**src/rtl/bus_pkg.sv**
```systemverilog
// Shared bus_hub definitions: port widths, default error read data and the
// two-requester arbiter state encoding.
package bus_pkg;

  localparam int BUS_ADDR_W = 32;
  localparam int BUS_DATA_W = 32;
  localparam int BUS_MASK_W = BUS_DATA_W / 8;

  localparam logic [BUS_DATA_W-1:0] BUS_ERR_RDATA = 32'h0000_0000;

  // Grant states are one-hot so the grant output is the state register itself.
  typedef enum logic [1:0] {
    ARB_IDLE   = 2'b00,
    ARB_GRANT0 = 2'b01,
    ARB_GRANT1 = 2'b10
  } arb_state_t;

endpackage

```
**src/rtl/bus_arbiter_2.sv**
```systemverilog
// Two-requester round-robin arbiter onto one bus_hub host port, with a
// per-transfer wait timeout that forces completion with error read data.
module bus_arbiter_2
  import bus_pkg::*;
#(
  parameter int unsigned                 TIMEOUT_CYCLES = 255,
  parameter logic [BUS_DATA_W-1:0]       ERR_RDATA      = BUS_ERR_RDATA
) (
  input  logic                  clk,
  input  logic                  rst,
  input  logic [BUS_ADDR_W-1:0] h0_address,
  input  logic [BUS_ADDR_W-1:0] h1_address,
  input  logic [BUS_DATA_W-1:0] h0_data_write,
  input  logic [BUS_DATA_W-1:0] h1_data_write,
  input  logic [BUS_MASK_W-1:0] h0_write_mask,
  input  logic [BUS_MASK_W-1:0] h1_write_mask,
  input  logic                  h0_ren,
  input  logic                  h0_wen,
  input  logic                  h1_ren,
  input  logic                  h1_wen,
  output logic [BUS_DATA_W-1:0] h0_data_read,
  output logic [BUS_DATA_W-1:0] h1_data_read,
  output logic                  h0_ready,
  output logic                  h1_ready,
  output logic [BUS_ADDR_W-1:0] dev_address,
  output logic [BUS_DATA_W-1:0] dev_data_write,
  output logic [BUS_MASK_W-1:0] dev_write_mask,
  output logic                  dev_ren,
  output logic                  dev_wen,
  input  logic [BUS_DATA_W-1:0] dev_data_read,
  input  logic                  dev_ready,
  output logic [1:0]            grant,
  output logic                  timeout_err
);

  localparam int CNT_W = (TIMEOUT_CYCLES < 1) ? 1 : $clog2(TIMEOUT_CYCLES + 1);
  localparam logic [CNT_W-1:0] CNT_LIMIT = CNT_W'(TIMEOUT_CYCLES);

  arb_state_t       r_state;
  arb_state_t       w_state_nxt;
  logic             r_last_owner;      // 1'b0 = h0 served last, 1'b1 = h1
  logic             w_last_owner_nxt;
  logic [CNT_W-1:0] r_wait_cnt;
  logic [CNT_W-1:0] w_wait_cnt_nxt;

  logic             w_req0;
  logic             w_req1;
  logic             w_owner1;
  logic             w_timeout;
  logic             w_done;
  logic [BUS_DATA_W-1:0] w_rdata;

  assign w_req0   = h0_ren | h0_wen;
  assign w_req1   = h1_ren | h1_wen;
  assign w_owner1 = (r_state == ARB_GRANT1);
  assign grant    = r_state;

  // NOTE: state registers use non-blocking assignments so every register
  // samples the pre-edge values regardless of statement order.
  always_ff @(posedge clk) begin
    if (rst) begin
      r_state      <= ARB_IDLE;
      r_last_owner <= 1'b1;
      r_wait_cnt   <= '0;
    end else begin
      r_state      <= w_state_nxt;
      r_last_owner <= w_last_owner_nxt;
      r_wait_cnt   <= w_wait_cnt_nxt;
    end
  end

  // NOTE: every signal driven here gets a default first, so no path through
  // the case leaves one unassigned and no latch is inferred.
  always_comb begin
    w_state_nxt      = r_state;
    w_last_owner_nxt = r_last_owner;
    w_wait_cnt_nxt   = r_wait_cnt;
    w_timeout        = 1'b0;
    w_done           = 1'b0;
    w_rdata          = '0;
    dev_address      = '0;
    dev_data_write   = '0;
    dev_write_mask   = '0;
    dev_ren          = 1'b0;
    dev_wen          = 1'b0;
    h0_data_read     = '0;
    h1_data_read     = '0;
    h0_ready         = 1'b0;
    h1_ready         = 1'b0;
    timeout_err      = 1'b0;

    case (r_state)
      ARB_IDLE: begin
        w_wait_cnt_nxt = '0;
        // On a tie the requester that was not served last wins.
        if (w_req0 && (!w_req1 || r_last_owner)) begin
          w_state_nxt = ARB_GRANT0;
        end else if (w_req1) begin
          w_state_nxt = ARB_GRANT1;
        end
      end

      ARB_GRANT0, ARB_GRANT1: begin
        // A device ready in the timeout cycle still wins: real data, no error.
        w_timeout      = !dev_ready && (r_wait_cnt == CNT_LIMIT);
        w_done         = dev_ready | w_timeout;
        w_rdata        = w_timeout ? ERR_RDATA : dev_data_read;
        timeout_err    = w_timeout;

        dev_address    = w_owner1 ? h1_address    : h0_address;
        dev_data_write = w_owner1 ? h1_data_write : h0_data_write;
        dev_write_mask = w_owner1 ? h1_write_mask : h0_write_mask;
        dev_ren        = (w_owner1 ? h1_ren : h0_ren) & ~w_timeout;
        dev_wen        = (w_owner1 ? h1_wen : h0_wen) & ~w_timeout;

        if (w_owner1) begin
          h1_data_read = w_rdata;
          h1_ready     = w_done;
        end else begin
          h0_data_read = w_rdata;
          h0_ready     = w_done;
        end

        if (w_done) begin
          w_state_nxt      = ARB_IDLE;
          w_last_owner_nxt = w_owner1;
        end else begin
          w_wait_cnt_nxt = r_wait_cnt + CNT_W'(1);
        end
      end

      default: w_state_nxt = ARB_IDLE;
    endcase
  end

endmodule
```
**config.mk**
```make
export PLATFORM = asap7
export DESIGN_NAME = bus_arbiter_2
export DESIGN_NICKNAME = d
export VERILOG_FILES = /design/src/rtl/bus_pkg.sv /design/src/rtl/bus_arbiter_2.sv
export SDC_FILE = /design/constraint.sdc
export NUM_CORES = 1
export LEC_CHECK = 0
export ABC_AREA = 1
export BUFFER_PORTS_ARGS = -buffer_cell BUFx2_ASAP7_75t_R
export CORE_ASPECT_RATIO = 1.2
export CORE_UTILIZATION = 26
export CORNER = BC
export DETAILED_ROUTE_END_ITERATION = 10
export PLACE_DENSITY = 0.69
export REMOVE_ABC_BUFFERS = 1
export SLEW_MARGIN = 20
export SYNTH_ARGS = -nofsm -noshare
export SYNTH_HDL_FRONTEND = slang
export SYNTH_SLANG_ARGS = --single-unit
```
**constraint.sdc**
```tcl
# times in ps, capacitances in fF
create_clock -name clk -period 610 [get_ports clk]
set_input_delay 91.5 -clock clk [delete_from_list [all_inputs] [get_ports clk]]
set_output_delay 91.5 -clock clk [all_outputs]
set_load 1 [all_outputs]
```
**asap7_excerpts/config.mk**
```make
# Excerpt of asap7/config.mk
# The design's config.mk overrides what is set with ?=.
export DONT_USE_CELLS          = *x1p*_ASAP7* *xp*_ASAP7*
export DONT_USE_CELLS          += SDF* ICG*
export MIN_ROUTING_LAYER       ?= M2
export MIN_CLK_ROUTING_LAYER   ?= M4
export MAX_ROUTING_LAYER       ?= M7
```
**asap7_excerpts/tech.lef**
```lef
# Excerpt of asap7/lef/asap7_tech_1x_201209.lef
LAYER M1
  TYPE ROUTING ;
  DIRECTION VERTICAL ;
  PITCH 0.036 ;
  WIDTH 0.018 ;
END M1
LAYER M2
  TYPE ROUTING ;
  DIRECTION HORIZONTAL ;
  WIDTH 0.018 ;
  PITCH 0.045 0.036 ;
END M2
LAYER M3
  TYPE ROUTING ;
  DIRECTION VERTICAL ;
  PITCH 0.036 ;
  WIDTH 0.018 ;
END M3
LAYER M4
  TYPE ROUTING ;
  DIRECTION HORIZONTAL ;
  PITCH 0.048 ;
  WIDTH 0.024 ;
END M4
LAYER M5
  TYPE ROUTING ;
  DIRECTION VERTICAL ;
  PITCH 0.048 ;
  WIDTH 0.024 ;
END M5
LAYER M6
  TYPE ROUTING ;
  DIRECTION HORIZONTAL ;
  PITCH 0.064 ;
  WIDTH 0.032 ;
END M6
LAYER M7
  TYPE ROUTING ;
  DIRECTION VERTICAL ;
  PITCH 0.064 ;
  WIDTH 0.032 ;
  TYPE ROUTING ;
  DIRECTION VERTICAL ;
END M7
# Excerpt of asap7/lef/asap7sc7p5t_28_R_1x_220121a.lef
SITE asap7sc7p5t
  CLASS CORE ;
  SIZE 0.054 BY 0.270 ;
END asap7sc7p5t
```
**asap7_excerpts/setRC.tcl**
```tcl
# Excerpt of asap7/setRC.tcl
# Resistance in kohm and capacitance in fF, per um of wire. Final timing uses extracted values instead.
set_layer_rc -layer M2 -resistance 4.62311E-02 -capacitance 1.84542E-01
set_layer_rc -layer M3 -resistance 3.63251E-02 -capacitance 1.53955E-01
set_layer_rc -layer M4 -resistance 2.03083E-02 -capacitance 1.89434E-01
set_layer_rc -layer M5 -resistance 1.93005E-02 -capacitance 1.71593E-01
set_layer_rc -layer M6 -resistance 1.18619E-02 -capacitance 1.76146E-01
set_layer_rc -layer M7 -resistance 1.25311E-02 -capacitance 1.47030E-01
set_wire_rc -signal -resistance 3.23151E-02 -capacitance 1.73323E-01
set_wire_rc -clock -resistance 5.13971E-02 -capacitance 1.44549E-01
```
**asap7_excerpts/cells.lib**
```liberty
/* Parts of the Liberty data used for synthesis and timing (excerpt, values as in the source).
   Cells: for some kinds of gate, the type with the most total area after synthesis (run 1). Some
   cells of the worst setup path after synthesis (run 1) are included. Some of that path's arcs have
   their delay table, in full. Units and nominal conditions, the same in each file, are given once.
   Other cells, attributes and tables are omitted. */
/* asap7/lib/NLDM/asap7sc7p5t_AO_RVT_FF_nldm_211120.lib.gz */
library (asap7sc7p5t_AO_RVT_FF_nldm_211120) {
  delay_model : table_lookup;
  capacitive_load_unit (1,ff);
  leakage_power_unit : "1pW";
  time_unit : "1ps";
  voltage_unit : "1V";
  nom_temperature : 0;
  nom_voltage : 0.77;
  operating_conditions (PVT_0P77V_0C) {
    process : 1;
    temperature : 0;
    voltage : 0.77;
  }
  cell (AO22x1_ASAP7_75t_R) {
    area : 0.13122;
    leakage_power () {
      value : 71.8776;
    }
    pin (Y) {
      direction : output;
      function : "(A1 * A2) + (B1 * B2)";
      max_capacitance : 46.08;
    }
    pin (A1) {
      direction : input;
      capacitance : 0.415121;
      rise_capacitance : 0.415121;
      fall_capacitance : 0.414887;
    }
    pin (A2) {
      direction : input;
      capacitance : 0.451093;
      rise_capacitance : 0.445555;
      fall_capacitance : 0.451093;
    }
    pin (B1) {
      direction : input;
      capacitance : 0.439486;
      rise_capacitance : 0.439486;
      fall_capacitance : 0.434294;
    }
    pin (B2) {
      direction : input;
      capacitance : 0.466129;
      rise_capacitance : 0.466129;
      fall_capacitance : 0.465552;
    }
  }
}
/* asap7/lib/NLDM/asap7sc7p5t_SIMPLE_RVT_FF_nldm_211120.lib.gz */
library (asap7sc7p5t_SIMPLE_RVT_FF_nldm_250407) {
  lu_table_template (delay_template_7x7) {
    variable_1 : input_net_transition;
    variable_2 : total_output_net_capacitance;
  }
  cell (AND3x4_ASAP7_75t_R) {
    area : 0.20412;
    cell_leakage_power : 168.455;
    leakage_power () {
      value : 168.455;
    }
    pin (Y) {
      direction : output;
      function : "(A * B * C)";
      max_capacitance : 184.32;
      timing () {
        related_pin : "A";
        timing_sense : positive_unate;
        timing_type : combinational;
        cell_rise (delay_template_7x7) {
          index_1 ("5, 10, 20, 40, 80, 160, 320");
          index_2 ("2.88, 5.76, 11.52, 23.04, 46.08, 92.16, 184.32");
          values ( \
            "18.9065, 21.8589, 26.7602, 35.2438, 51.022, 81.8469, 143.226", \
            "20.2761, 23.2272, 28.1232, 36.6286, 52.4009, 83.2264, 144.614", \
            "23.0439, 25.983, 30.875, 39.3872, 55.1489, 85.9878, 147.382", \
            "27.0469, 30.0486, 35.0354, 43.6257, 59.4496, 90.2927, 151.679", \
            "32.3535, 35.3465, 40.248, 48.8998, 64.9084, 95.8745, 157.243", \
            "38.8593, 41.9975, 46.9756, 55.6228, 71.5328, 102.585, 164.145", \
            "46.1442, 49.6408, 55.0123, 63.7423, 79.6417, 110.528, 172.115" \
          );
        }
      }
    }
    pin (A) {
      direction : input;
      capacitance : 1.08526;
      rise_capacitance : 1.08323;
      fall_capacitance : 1.08526;
    }
    pin (B) {
      direction : input;
      capacitance : 1.04071;
      rise_capacitance : 1.04071;
      fall_capacitance : 1.00843;
    }
    pin (C) {
      direction : input;
      capacitance : 1.07619;
      rise_capacitance : 1.07619;
      fall_capacitance : 1.0428;
    }
  }
  cell (NAND2x2_ASAP7_75t_R) {
    area : 0.1458;
    pin (Y) {
      direction : output;
      function : "(!A) + (!B)";
      max_capacitance : 92.16;
      timing () {
        related_pin : "A";
        timing_sense : negative_unate;
        timing_type : combinational;
        cell_rise (delay_template_7x7) {
          index_1 ("5, 10, 20, 40, 80, 160, 320");
          index_2 ("1.44, 2.88, 5.76, 11.52, 23.04, 46.08, 92.16");
          values ( \
            "7.70223, 9.71987, 13.6363, 21.3366, 36.6264, 67.135, 128.084", \
            "9.34862, 11.3785, 15.3199, 23.0438, 38.3531, 68.8662, 129.848", \
            "12.2252, 14.6549, 18.7669, 26.515, 41.8539, 72.3806, 133.367", \
            "16.3774, 19.5022, 24.8643, 33.517, 48.88, 79.4439, 140.475", \
            "22.4811, 26.5498, 33.5988, 44.9362, 62.9085, 93.5507, 154.657", \
            "31.7285, 37.1278, 46.3945, 61.2255, 84.9883, 121.485, 183.076", \
            "46.8582, 53.7978, 65.5195, 85.1937, 116.415, 164.683, 238.864" \
          );
        }
      }
    }
    pin (A) {
      direction : input;
      capacitance : 2.09909;
      rise_capacitance : 2.09909;
      fall_capacitance : 2.03619;
    }
    pin (B) {
      direction : input;
      capacitance : 2.22176;
      rise_capacitance : 2.21795;
      fall_capacitance : 2.22176;
    }
  }
}
/* asap7/lib/NLDM/asap7sc7p5t_SEQ_RVT_FF_nldm_220123.lib */
library (asap7sc7p5t_SEQ_RVT_FF_nldm_220123) {
  cell (DFFHQNx1_ASAP7_75t_R) {
    area : 0.2916;
    leakage_power () {
      value : 150.698;
    }
    pin (QN) {
      direction : output;
      function : "IQN";
      max_capacitance : 46.08;
    }
    pin (CLK) {
      direction : input;
      capacitance : 0.52201;
      rise_capacitance : 0.517449;
      fall_capacitance : 0.52201;
    }
    pin (D) {
      direction : input;
      capacitance : 0.62135;
      rise_capacitance : 0.62135;
      fall_capacitance : 0.619256;
    }
    ff (IQN,IQNN) {
      clocked_on : "CLK";
      next_state : "!D";
    }
  }
}
```
## The excerpt's cells in the synthesized netlist (run 1)

Cells by type:

| cell type | count | area (um^2) |
|---|---|---|
| AO22x1 | 70 | 9.185 |
| AND3x4 | 38 | 7.757 |
| DFFHQNx1 | 11 | 3.208 |
| NAND2x2 | 2 | 0.292 |
| other types (17) | 152 | 14.157 |
| total | 273 | 34.598 |

## Worst setup path after synthesis (run 1), arc by arc

No wires, ideal clock.

| start of the path | value |
|---|---|
| path type | register -> output |
| launch clock arrival | 0.0 ps |

Arcs:

| cell type | arc | edges | input transition (ps) | load capacitance (fF) | arc delay (ps) |
|---|---|---|---|---|---|
| DFFHQNx1 | CLK->QN | rise->rise | 0.0 | 3.99 | 44.5 |
| NOR2x2 | B->Y | rise->fall | 32.1 | 8.35 | 22.0 |
| NAND2x2 | A->Y | fall->rise | 29.1 | 4.22 | 19.0 |
| NOR2x2 | A->Y | rise->fall | 22.3 | 6.12 | 17.9 |
| NAND2x2 | B->Y | fall->rise | 22.2 | 3.99 | 15.2 |
| BUFx12f | A->Y | rise->rise | 18.6 | 14.32 | 18.1 |
| BUFx12f | A->Y | rise->rise | 12.3 | 10.83 | 15.5 |
| AND3x4 | A->Y | rise->rise | 10.1 | 1.00 | 18.4 |

| end of the path | value |
|---|---|
| arrival time | 170.6 ps |
| required time | 518.5 ps |
| slack | 347.9 ps |

==> results of run 1 <==
logic make-up after synthesis:
family	count (synthesis)	synth area share, %
buffers and inverters	50	11.9
AO/OA/AOI/OAI	94	34.5
AND/OR/NAND/NOR	116	43.4
XOR/XNOR	2	0.927
flip-flops	11	9.27
worst max-delay path, delay by kind of cell, from the launching register on:
kind | cells | cell delay (ps)
buffers and inverters | 1 | 15
flip-flops | 1 | 49
AND/OR/NAND/NOR | 5 | 198
power breakdown:
group / internal [mW] / switching, mW
combinational: 0.110 / 0.0848
sequential: 0.0301 / 0.00326
clock: 0.0138 / 0.00975
total: 0.153 / 0.0978
placed cells by master (no fill, tap or decap), drive strengths merged, types with 3 or more instances in the layout:
cell type and instances:
AOI21 14, AND2 7, NOR2 19, DFFHQN 11, AO22 70, OAI21 7
AND3 66, INV 19, NAND2 20, NAND3 3, BUF 320
final cells by class:
cell class | count | area, um^2 | area share [%]
tap | 92 | 2.68 | 4.62
multi-input combinational | 212 | 27.4 | 47.2
sequential | 11 | 3.21 | 5.52
timing repair buffer | 316 | 23.5 | 40.5
inverter | 19 | 0.860 | 1.48
clock buffer | 4 | 0.379 | 0.653
registers in the layout, indices dropped and copies added (netlist names):
| name | count |
|---|---|
| r_last_owner | 1 |
| grant | 2 |
| r_wait_cnt | 8 |
per-layer routing:
metal	routed length, um	up-vias
M1	-	1579
M2	467	1954
M3	616	410
M4	308	162
M5	194	0
M6	0	0
M7	0	-
metrics by stage:
step	total power [mW]	cells	hold slack [ps]	worst slack [ps]
2_1_floorplan	0.148	242	35.5	228
3_3_place_gp	0.227	648	36.4	240
3_5_place_dp	0.228	648	37.3	237
4_1_cts	0.251	652	37.6	203
5_1_grt	0.262	654	39.2	188
6_report	0.251	654	37.3	200
path summary, 6_finish.rpt:
kind                                 to  slack [ps]  cells after the start
max                    h0_data_read[19]         200                      6
min reg2reg  r_wait_cnt[7]$_SDFFE_PP0P_          37                      1
max reg2reg   r_last_owner$_SDFFE_PP1P_         345                      6
min          r_wait_cnt[7]$_SDFFE_PP0P_          37                      1
==> flow_summary.rst, run 1 <==
.. list-table::
   :header-rows: 1

   * - Metric
     - Value
   * - Run status
     - completed
   * - Average footprint of a synthesized cell
     - between 0.1 and 0.15 um^2
   * - Die ar.
     - about 180 um^2
   * - Share of the yosys chip area belonging to registers
     - 9.27%
   * - Area growth from synthesis to layout
     - 67.8%
   * - Top_reg_cell synth
     - DFFHQNx1_ASAP7_75t_R
   * - Worst Path Required
     - between 500 and 600 ps
   * - Vias in the first global route
     - 4071
   * - CTS tree
     - done
   * - Number of buffers added to fix hold violations after cts
     - 0
   * - HPWL after DPL
     - 1.37 mm
   * - Setup repair after global routing missed its margin
     - no
   * - Fraction of final layout cells sized beyond drive strength 1
     - a little under 70%
   * - Slowest cell on crit path
     - NAND2x2_ASAP7_75t_R
   * - DR vias/cell
     - 6.28
   * - Top cells by area in the synthesized netlist
     - AO22x1_ASAP7_75t_R 27%, AND3x4_ASAP7_75t_R 22%, DFFHQNx1_ASAP7_75t_R 9.3%
   * - Share of the synthesized area in the top cell type
     - 26.5%
   * - Maximum resistive drop on vdd
     - 1.53 mV
   * - Number of storage elements in the synthesis netlist
     - 11
   * - First-pass iteration count of the detailed router
     - 2
   * - Number of DRC markers after the initial detailed-route iteration
     - 100
   * - Placed standard-cell area
     - between 50 and 60 um^2
   * - Number of I/O pins
     - roughly 310
   * - Antenna viol nets, final
     - 0
   * - Launch point of the worst reg-to-reg path
     - grant[0]$_SDFFE_PP0P_
   * - Yosys warnings
     - 1
   * - Routed len/inst
     - 2.43 um
   * - Insertion delay of the later-clocked pin in the worst-skew pair
     - about 36 ps
   * - Final critical delay including setup and external delays
     - 410 ps
   * - DR vias
     - 4105
   * - Dominant cell type by area after synthesis
     - AO22x1_ASAP7_75t_R
   * - M4 global-route usage
     - 7.17%
   * - Core Footprint
     - roughly 130 um^2
   * - Global-route congestion overflow total
     - 0
   * - Util after Layout
     - roughly 45%
   * - Leading cell types by count after synthesis
     - 70 x AO22x1_ASAP7_75t_R, 38 x AND3x4_ASAP7_75t_R, 28 x AND3x1_ASAP7_75t_R
   * - Total count of max-transition violations in the final report
     - 0
   * - Element type at the critical path end
     - output port
   * - Starting density of the core
     - 26.6%
   * - Number of buffers inserted to repair setup after CTS
     - 0
   * - Clock skew
     - 1.75 ps
   * - Pin slew with the least headroom to its limit
     - 236 ps
   * - Horizontal die dimension
     - 12.5 um
   * - TNS Setup
     - 0 ps
   * - PostCTS Resize Cnt
     - 0
   * - Clock transition at the registers of the reported paths
     - between 10 and 15 ps
   * - Crit-path max cell delay
     - 95 ps
   * - Die Span Y
     - between 10 and 15 um
   * - Post-synthesis instance total
     - 273
   * - Final worst-path cycle share
     - 67.2%
   * - DRC violation count after routing
     - 0
   * - Finished layout cell area
     - 58.1 um^2
   * - Source of the worst hold timing path
     - r_wait_cnt[7]$_SDFFE_PP0P_
   * - Leakage power total
     - 35.2 nW
   * - Hold crit path type
     - reg -> reg
   * - Total CTS buffers
     - 3
   * - Cell breakdown of the critical path
     - NOR2x2 > NAND2x2 > NOR2x2 > NAND2x2 > AND3x1 > BUFx2
   * - Pwr per Cell Area
     - 4330 nW/um^2
   * - Number of failing hold endpoints at the final stage
     - 0
   * - Crit path max fanout
     - 66
   * - Startpoint types
     - flop
   * - Start point of the critical path
     - r_wait_cnt[1]$_SDFFE_PP0P_
   * - Number of distinct standard cells referenced by the synthesized netlist
     - 21
   * - Routed wire length
     - 1.59 mm
   * - # rows
     - 46
   * - CTS H-Tree Depth
     - 1
   * - Antenna cells
     - 0
   * - First-pass GRT wire length
     - 2.23 mm
   * - Cell chosen for the clock root
     - BUFx4_ASAP7_75t_R
   * - Critical path start-end classification
     - reg -> out
   * - Max Clk Rate
     - 2.44 GHz
   * - Max-Cap Viols
     - 0
   * - Sinks on the clock net
     - 11
   * - Total standard cell area after synthesis
     - 34.6 um^2
   * - M2 global-route usage
     - between 15 and 20%
   * - Setup violators final
     - 0
   * - Maximum number of pins on one net before global-route repair
     - 104
   * - Fill cell count
     - 676
   * - Gpl congestion
     - 0.563
   * - Max clock buf depth
     - 2
   * - Slew Limit Headroom
     - roughly a quarter
   * - Fraction of synthesis flops using an asynchronous set or reset pin
     - 0%
   * - Global router's overall resource usage
     - roughly 9.7%
   * - Endpoint arrival time on the critical path
     - about 320 ps
   * - Most common cell in the synthesized netlist
     - AO22x1_ASAP7_75t_R
   * - Count of nets after finishing
     - 738
   * - M3 global-route usage
     - 17.0%
   * - GRT Max-Usage Layer
     - M2
   * - Number of port buffers
     - 313
(Power assumes the default switching activity.)
==> run 2, diff against run 1 <==
- clock period: 610 -> 400 ps (I/O delays scaled with it)
==> flow_summary.rst, run 2 (synthesis results as in run 1) <==
.. list-table::
   :header-rows: 1

   * - Metric
     - Value
   * - Largest register by flop count
     - r_wait_cnt
   * - Buf/Inv on CP
     - 2
   * - Max FFs per register
     - 8
   * - Fraction of final layout cells sized beyond drive strength 1
     - 67.3%
   * - Number of failing hold endpoints at the final stage
     - 0
   * - Total count of max-transition violations in the final report
     - 0
   * - Routed length on M4
     - 291 um
   * - Slowest cell on crit path
     - DFFHQNx1_ASAP7_75t_R
   * - Area growth from synthesis to layout
     - 67.1%
   * - Max Clk Rate
     - just under 3 GHz
   * - Clock transition at the registers of the reported paths
     - 12 ps
   * - Die ar.
     - 183 um^2
   * - Final worst-path cycle share
     - a little over four fifths
   * - Number of port buffers
     - ~310
   * - Launch point of the worst reg-to-reg path
     - grant[1]$_SDFFE_PP0P_
   * - Antenna viol nets, final
     - 0
   * - Crit path max fanout
     - 52
   * - M3 wire length
     - 607 um
   * - Clock skew
     - 1.21 ps
   * - Max clock buf depth
     - 2
   * - Top library cells by usage in the layout, fill and taps aside
     - 314 x BUFx2_ASAP7_75t_R, 70 x AO22x1_ASAP7_75t_R, 38 x AND3x4_ASAP7_75t_R, 28 x AND3x1_ASAP7_75t_R, 18 x NAND2x1_ASAP7_75t_R
   * - Global-route congestion overflow total
     - 0
   * - Setup repair after global routing missed its margin
     - no
   * - Horizontal die dimension
     - 12.5 um
   * - Slew Limit Headroom
     - a little over three fifths
   * - Maximum number of pins on one net before global-route repair
     - 80
   * - Maximum resistive drop on vdd
     - between 1.5 and 2 mV
   * - CTS H-Tree Depth
     - 1
   * - Insertion delay of the later-clocked pin in the worst-skew pair
     - between 30 and 40 ps
   * - Number of buffers inserted to repair setup after CTS
     - 0
   * - Total CTS buffers
     - 3
   * - Routed wire length
     - 1.59 mm
   * - CTS tree
     - done
   * - Gpl congestion
     - around 0.59
   * - Number of buffers added to fix hold violations after cts
     - 0
   * - Worst reg2reg setup slack
     - roughly 210 ps
   * - Start point of the critical path
     - grant[1]$_SDFFE_PP0P_
   * - Util after Layout
     - 44.4%
   * - Setup violators final
     - 0
   * - DR vias/cell
     - 6.28
   * - HPWL after DPL
     - 1.38 mm
   * - First-pass iteration count of the detailed router
     - 4
   * - Destination of the worst hold path
     - r_wait_cnt[7]$_SDFFE_PP0P_
   * - Number of I/O pins
     - approximately 310
   * - Endpoint arrival time on the critical path
     - 279 ps
   * - Cell chosen for the clock root
     - BUFx4_ASAP7_75t_R
   * - Worst Path Required
     - 340 ps
   * - Run status
     - completed
   * - Most common cell after layout, fill and taps aside
     - BUFx2_ASAP7_75t_R
   * - DRC violation count after routing
     - 0
   * - Count of nets after finishing
     - 739
   * - Starting density of the core
     - around a quarter
   * - TNS Setup
     - 0 ps
   * - Number of cells in the design after placement
     - 651
   * - First-pass GRT wire length
     - 2.21 mm
   * - Final critical delay including setup and external delays
     - 339 ps
   * - Capture point of the worst reg-to-reg path
     - r_wait_cnt[2]$_SDFFE_PP0P_
   * - Pwr per Cell Area
     - 6510 nW/um^2
   * - Worst reg2reg path depth
     - 6
   * - Worst hold stages
     - 1
   * - Core Footprint
     - 130 um^2
   * - PostCTS Resize Cnt
     - 0
   * - Number of cells in the finished layout apart from fillers
     - 655
   * - Number of DRC markers after the initial detailed-route iteration
     - 40
   * - DR vias
     - 4113
   * - Leakage power total
     - 35.0 nW
   * - Largest delay share family, worst path
     - simple AND/OR/NAND/NOR gates
   * - Element type at the critical path end
     - output port
   * - Cell breakdown of the critical path
     - NOR2x2 > BUFx3 > AND3x4 > BUFx2
   * - Source of the worst hold timing path
     - r_wait_cnt[7]$_SDFFE_PP0P_
   * - Global router's overall resource usage
     - 9.57%
   * - Pin slew with the least headroom to its limit
     - 117 ps
   * - Post-route setup slack
     - 61.1 ps
   * - Finished layout cell area
     - 57.8 um^2
   * - Max-Cap Viols
     - 0
   * - # rows
     - 46
   * - Hold crit path type
     - reg -> reg
   * - Wire length the detailed router placed on M2
     - 487 um
   * - Vias in the first global route
     - about 4100
   * - Placed standard-cell area
     - 57.4 um^2
   * - Startpoint types
     - flop
   * - Sinks on the clock net
     - 11
   * - Antenna cells
     - 0
   * - Critical path start-end classification
     - reg -> out
   * - Die Span Y
     - approximately 15 um
   * - Routed len/inst
     - 2.42 um
   * - Worst setup slack before clock tree synthesis
     - 109 ps
   * - Crit-path max cell delay
     - between 60 and 70 ps
==> run 2: cell count changes in the layout (fill, tap and decap cells not counted) <==
| cell | delta |
|---|---|
| BUFx3_ASAP7_75t_R | +1 |
| BUFx16f_ASAP7_75t_R | -2 |
| BUFx6f_ASAP7_75t_R | +2 |
==> run 2: final cells by class <==
class	count	area, um^2
Inverter	19	0.860
Multi-Input combinational cell	212	27.4
Timing Repair Buffer	317	23.3
Fill cell	659	72.3
Sequential cell	11	3.21
Tap cell	92	2.68
Clock buffer	4	0.379
==> run 2: worst max path at each step <==
stage                     slack (ps)               end  cells past startpoint
after floorplan                   50   h1_data_read[0]                      2
after global placement           115  h1_data_read[12]                      4
after detailed placement         109  h1_data_read[12]                      4
after CTS                         70  h1_data_read[12]                      4
after global routing              52  h1_data_read[12]                      4
final                             61  h1_data_read[12]                      4
==> run 2: per-layer routing <==
| layer | up-vias | GRT usage (%) |
|---|---|---|
| M6 | 2 | 0 |
| M7 | - | 0 |
| M2 | 1960 | 18.3 |
| M1 | 1581 | - |
| M3 | 405 | 16.3 |
| M4 | 163 | 6.64 |
| M5 | 2 | 6.53 |
==> run 2: where the power goes <==
group	switching, mW	internal, mW	total (mW)
Clock	0.0149	0.0211	0.0359
Combinational	0.127	0.162	0.289
Sequential	0.00527	0.0460	0.0512
==> run 2: through the flow <==
step	hold slack, ps	power [mW]
after floorplan	35.5	0.226
after global placement	36.3	0.341
after detailed placement	36.5	0.343
after CTS	36.9	0.379
after global routing	38.3	0.392
final	36.6	0.376
==> run 2: worst register-to-register path, delay by kind of cell, from the launching register on <==
| family | cells | stage delay (ps) |
|---|---|---|
| XOR/XNOR | 1 | 38 |
| AND/OR/NAND/NOR | 2 | 35 |
| AO/OA/AOI/OAI | 2 | 37 |
| buffers and inverters | 1 | 12 |
| flip-flops | 1 | 62 |
==> run 3, diff against run 2 <==
- ABC_AREA: 1 -> 0
- PLACE_DENSITY: 0.69 -> 0.77
- clock period: 400 -> 280 ps (I/O delays scaled with it)
==> flow_summary.rst, run 3 <==
.. list-table::
   :header-rows: 1

   * - Metric
     - Value
   * - Run status
     - finished, violations left
   * - Violations in the final reports
     - negative setup slack
   * - Leakage power total
     - 31.2 nW
   * - Wire length the detailed router placed on M2
     - 522 um
   * - Antenna cells
     - 0
   * - Startpoint types
     - flop
   * - Worst Path Required
     - 238 ps
   * - Average footprint of a synthesized cell
     - 0.112 um^2
   * - Number of cells in the design after placement
     - slightly above 600
   * - Total count of max-transition violations in the final report
     - 0
   * - Maximum number of pins on one net before global-route repair
     - 104
   * - First-pass GRT wire length
     - 2.24 mm
   * - # rows
     - 41
   * - Routed wire length
     - 1.57 mm
   * - CTS tree
     - done
   * - Die ar.
     - 154 um^2
   * - Antenna viol nets, final
     - 0
   * - Number of DRC markers after the initial detailed-route iteration
     - 237
   * - Leading cell types by count after synthesis
     - 70 x AO22x1_ASAP7_75t_R, 36 x AND3x1_ASAP7_75t_R, 30 x AND3x2_ASAP7_75t_R
   * - Post-synthesis instance total
     - 250
   * - Slew Limit Headroom
     - 33.7%
   * - Area growth from synthesis to layout
     - 82.9%
   * - DRC violation count after routing
     - 0
   * - Routed len/inst
     - 2.53 um
   * - Number of failing hold endpoints at the final stage
     - 0
   * - Setup repair after global routing missed its margin
     - no
   * - Max Clk Rate
     - 3.10 GHz
   * - Number of port buffers
     - 313
   * - Share of the synthesized area in the top cell type
     - about a third
   * - Largest register by flop count
     - r_wait_cnt
   * - Horizontal die dimension
     - 11.5 um
   * - Crit path max fanout
     - 103
   * - Total standard cell area after synthesis
     - roughly 28 um^2
   * - Insertion delay of the later-clocked pin in the worst-skew pair
     - 36 ps
   * - Element type at the critical path end
     - output port
   * - Total CTS buffers
     - 3
   * - Setup violators final
     - 68
   * - Share of the yosys chip area belonging to registers
     - 11.4%
   * - HPWL after DPL
     - 1.37 mm
   * - CTS H-Tree Depth
     - 1
   * - Die Span Y
     - 13.4 um
   * - Endpoint arrival time on the critical path
     - around 280 ps
   * - Max clock buf depth
     - 2
   * - First-pass iteration count of the detailed router
     - 4
   * - Cell chosen for the clock root
     - BUFx4_ASAP7_75t_R
   * - Hold crit path type
     - in -> reg
   * - Power after layout
     - 464 uW
   * - Core Footprint
     - 105 um^2
   * - Number of storage elements in the synthesis netlist
     - 11
   * - Number of buffers added to fix hold violations after cts
     - 0
   * - Clock skew
     - 1.04 ps
   * - Final critical delay including setup and external delays
     - 323 ps
   * - Util after Layout
     - 49.2%
   * - Max FFs per register
     - 8
   * - Fraction of synthesis flops using an asynchronous set or reset pin
     - 0%
   * - Routed length on M4
     - 255 um
   * - M3 wire length
     - 587 um
   * - Maximum resistive drop on vdd
     - 2.30 mV
   * - Dominant cell type by area after synthesis
     - AO22x1_ASAP7_75t_R
   * - Yosys warnings
     - 1
   * - Final worst-path cycle share
     - 115%
   * - Number of cells in the finished layout apart from fillers
     - 622
   * - Global router's overall resource usage
     - a little under an eighth
   * - Finished layout cell area
     - slightly above 50 um^2
   * - Post-route setup slack
     - -43.0 ps
   * - Number of distinct standard cells referenced by the synthesized netlist
     - 28
   * - Pin slew with the least headroom to its limit
     - roughly 210 ps
   * - Most common cell in the synthesized netlist
     - AO22x1_ASAP7_75t_R
   * - Placed standard-cell area
     - 50.9 um^2
   * - Sinks on the clock net
     - 11
   * - Number of I/O pins
     - 314
   * - Critical path start-end classification
     - reg -> out
   * - Count of nets after finishing
     - 716
   * - Gpl congestion
     - 0.587
   * - DR vias
     - 4131
   * - Starting density of the core
     - 26.9%
   * - Clock transition at the registers of the reported paths
     - 12 ps
   * - Pwr per Cell Area
     - 9020 nW/um^2
   * - Top cells by area in the synthesized netlist
     - AO22x1_ASAP7_75t_R 33%, DFFHQNx1_ASAP7_75t_R 11%, AND3x1_ASAP7_75t_R 11%
   * - Global-route congestion overflow total
     - 0
   * - DR vias/cell
     - 6.64
   * - Vias in the first global route
     - 3899
   * - Top_reg_cell synth
     - DFFHQNx1_ASAP7_75t_R
   * - Most common cell after layout, fill and taps aside
     - BUFx2_ASAP7_75t_R
   * - Max-Cap Viols
     - 0
   * - Top library cells by usage in the layout, fill and taps aside
     - 314 x BUFx2_ASAP7_75t_R, 70 x AO22x1_ASAP7_75t_R, 36 x AND3x1_ASAP7_75t_R, 30 x AND3x2_ASAP7_75t_R
   * - Fraction of final layout cells sized beyond drive strength 1
     - 69.8%
## run 3: final timing paths
check                                           startpoint                    endpoint  slack [ps]  cells after the start
worst min register to register  r_wait_cnt[7]$_SDFFE_PP0P_  r_wait_cnt[7]$_SDFFE_PP0P_          35                      1
worst max register to register  r_wait_cnt[0]$_SDFFE_PP0P_  r_wait_cnt[6]$_SDFFE_PP0P_          93                      5
worst min-delay path                                   rst  r_wait_cnt[0]$_SDFFE_PP0P_          21                      2
worst max-delay path                 grant[1]$_SDFFE_PP0P_                     dev_ren         -43                      6
## run 3: report_power, final
group	switching, mW	internal (mW)	total, mW
Combinational	0.143	0.197	0.340
Sequential	0.00702	0.0658	0.0728
Clock	0.0213	0.0301	0.0515
Total	0.171	0.293	0.464
## run 3: routing by layer
metal,vias up,share of wire [%],GRT usage [%]
M7,-,0,0
M6,0,0,0
M5,0,13,8.59
M4,178,16,6.95
M3,446,37,18.4
M2,1962,33,24.3
M1,1545,-,-
## run 3: cell families (layout without fill, tap and decap cells)
| kind of cell | after synthesis | count (layout) | share of synthesized area [%] |
|---|---|---|---|
| and+or+nand+nor | 101 | 101 | 33.5 |
| AOI/OAI and AO/OA | 93 | 93 | 42.2 |
| buffers and inverters | 44 | 334 | 12.3 |
| DFF | 11 | 11 | 11.4 |
| xor gates and xnor gates | 1 | 1 | 0.571 |
## run 3: critical path: stages (launching register included)
cell and delay, ps:
DFFHQNx2_ASAP7_75t_R 55, INVx1_ASAP7_75t_R 17, AND2x2_ASAP7_75t_R 17, BUFx6f_ASAP7_75t_R 20
AO22x1_ASAP7_75t_R 40, AND2x2_ASAP7_75t_R 15, BUFx2_ASAP7_75t_R 13
## run 3: area by class of cell
| cell class | instances | area, um^2 |
|---|---|---|
| clock buffers | 4 | 0.379 |
| fillers | 570 | 53.2 |
| inverters | 10 | 0.452 |
| multi-input cells | 195 | 21.4 |
| flip-flops and latches | 11 | 3.25 |
| well taps | 82 | 2.39 |
| repair buffers | 320 | 23.5 |
## run 3: per-stage QoR
step                setup slack (ps)  TNS [ps]  hold slack, ps
detailed placement              41.9         0            35.5
global route                   0.319         0            21.1
finish                         -43.0     -1417            20.6
CTS                             2.37         0            20.5
global placement                44.2         0            35.2
floorplan                      -29.5     -1431            34.2
## run 3: what timing repair did
action	4_1_cts	5_1_grt
endpoints found under the setup margin	0	104
setup buffers	0	1
resized for setup	0	5
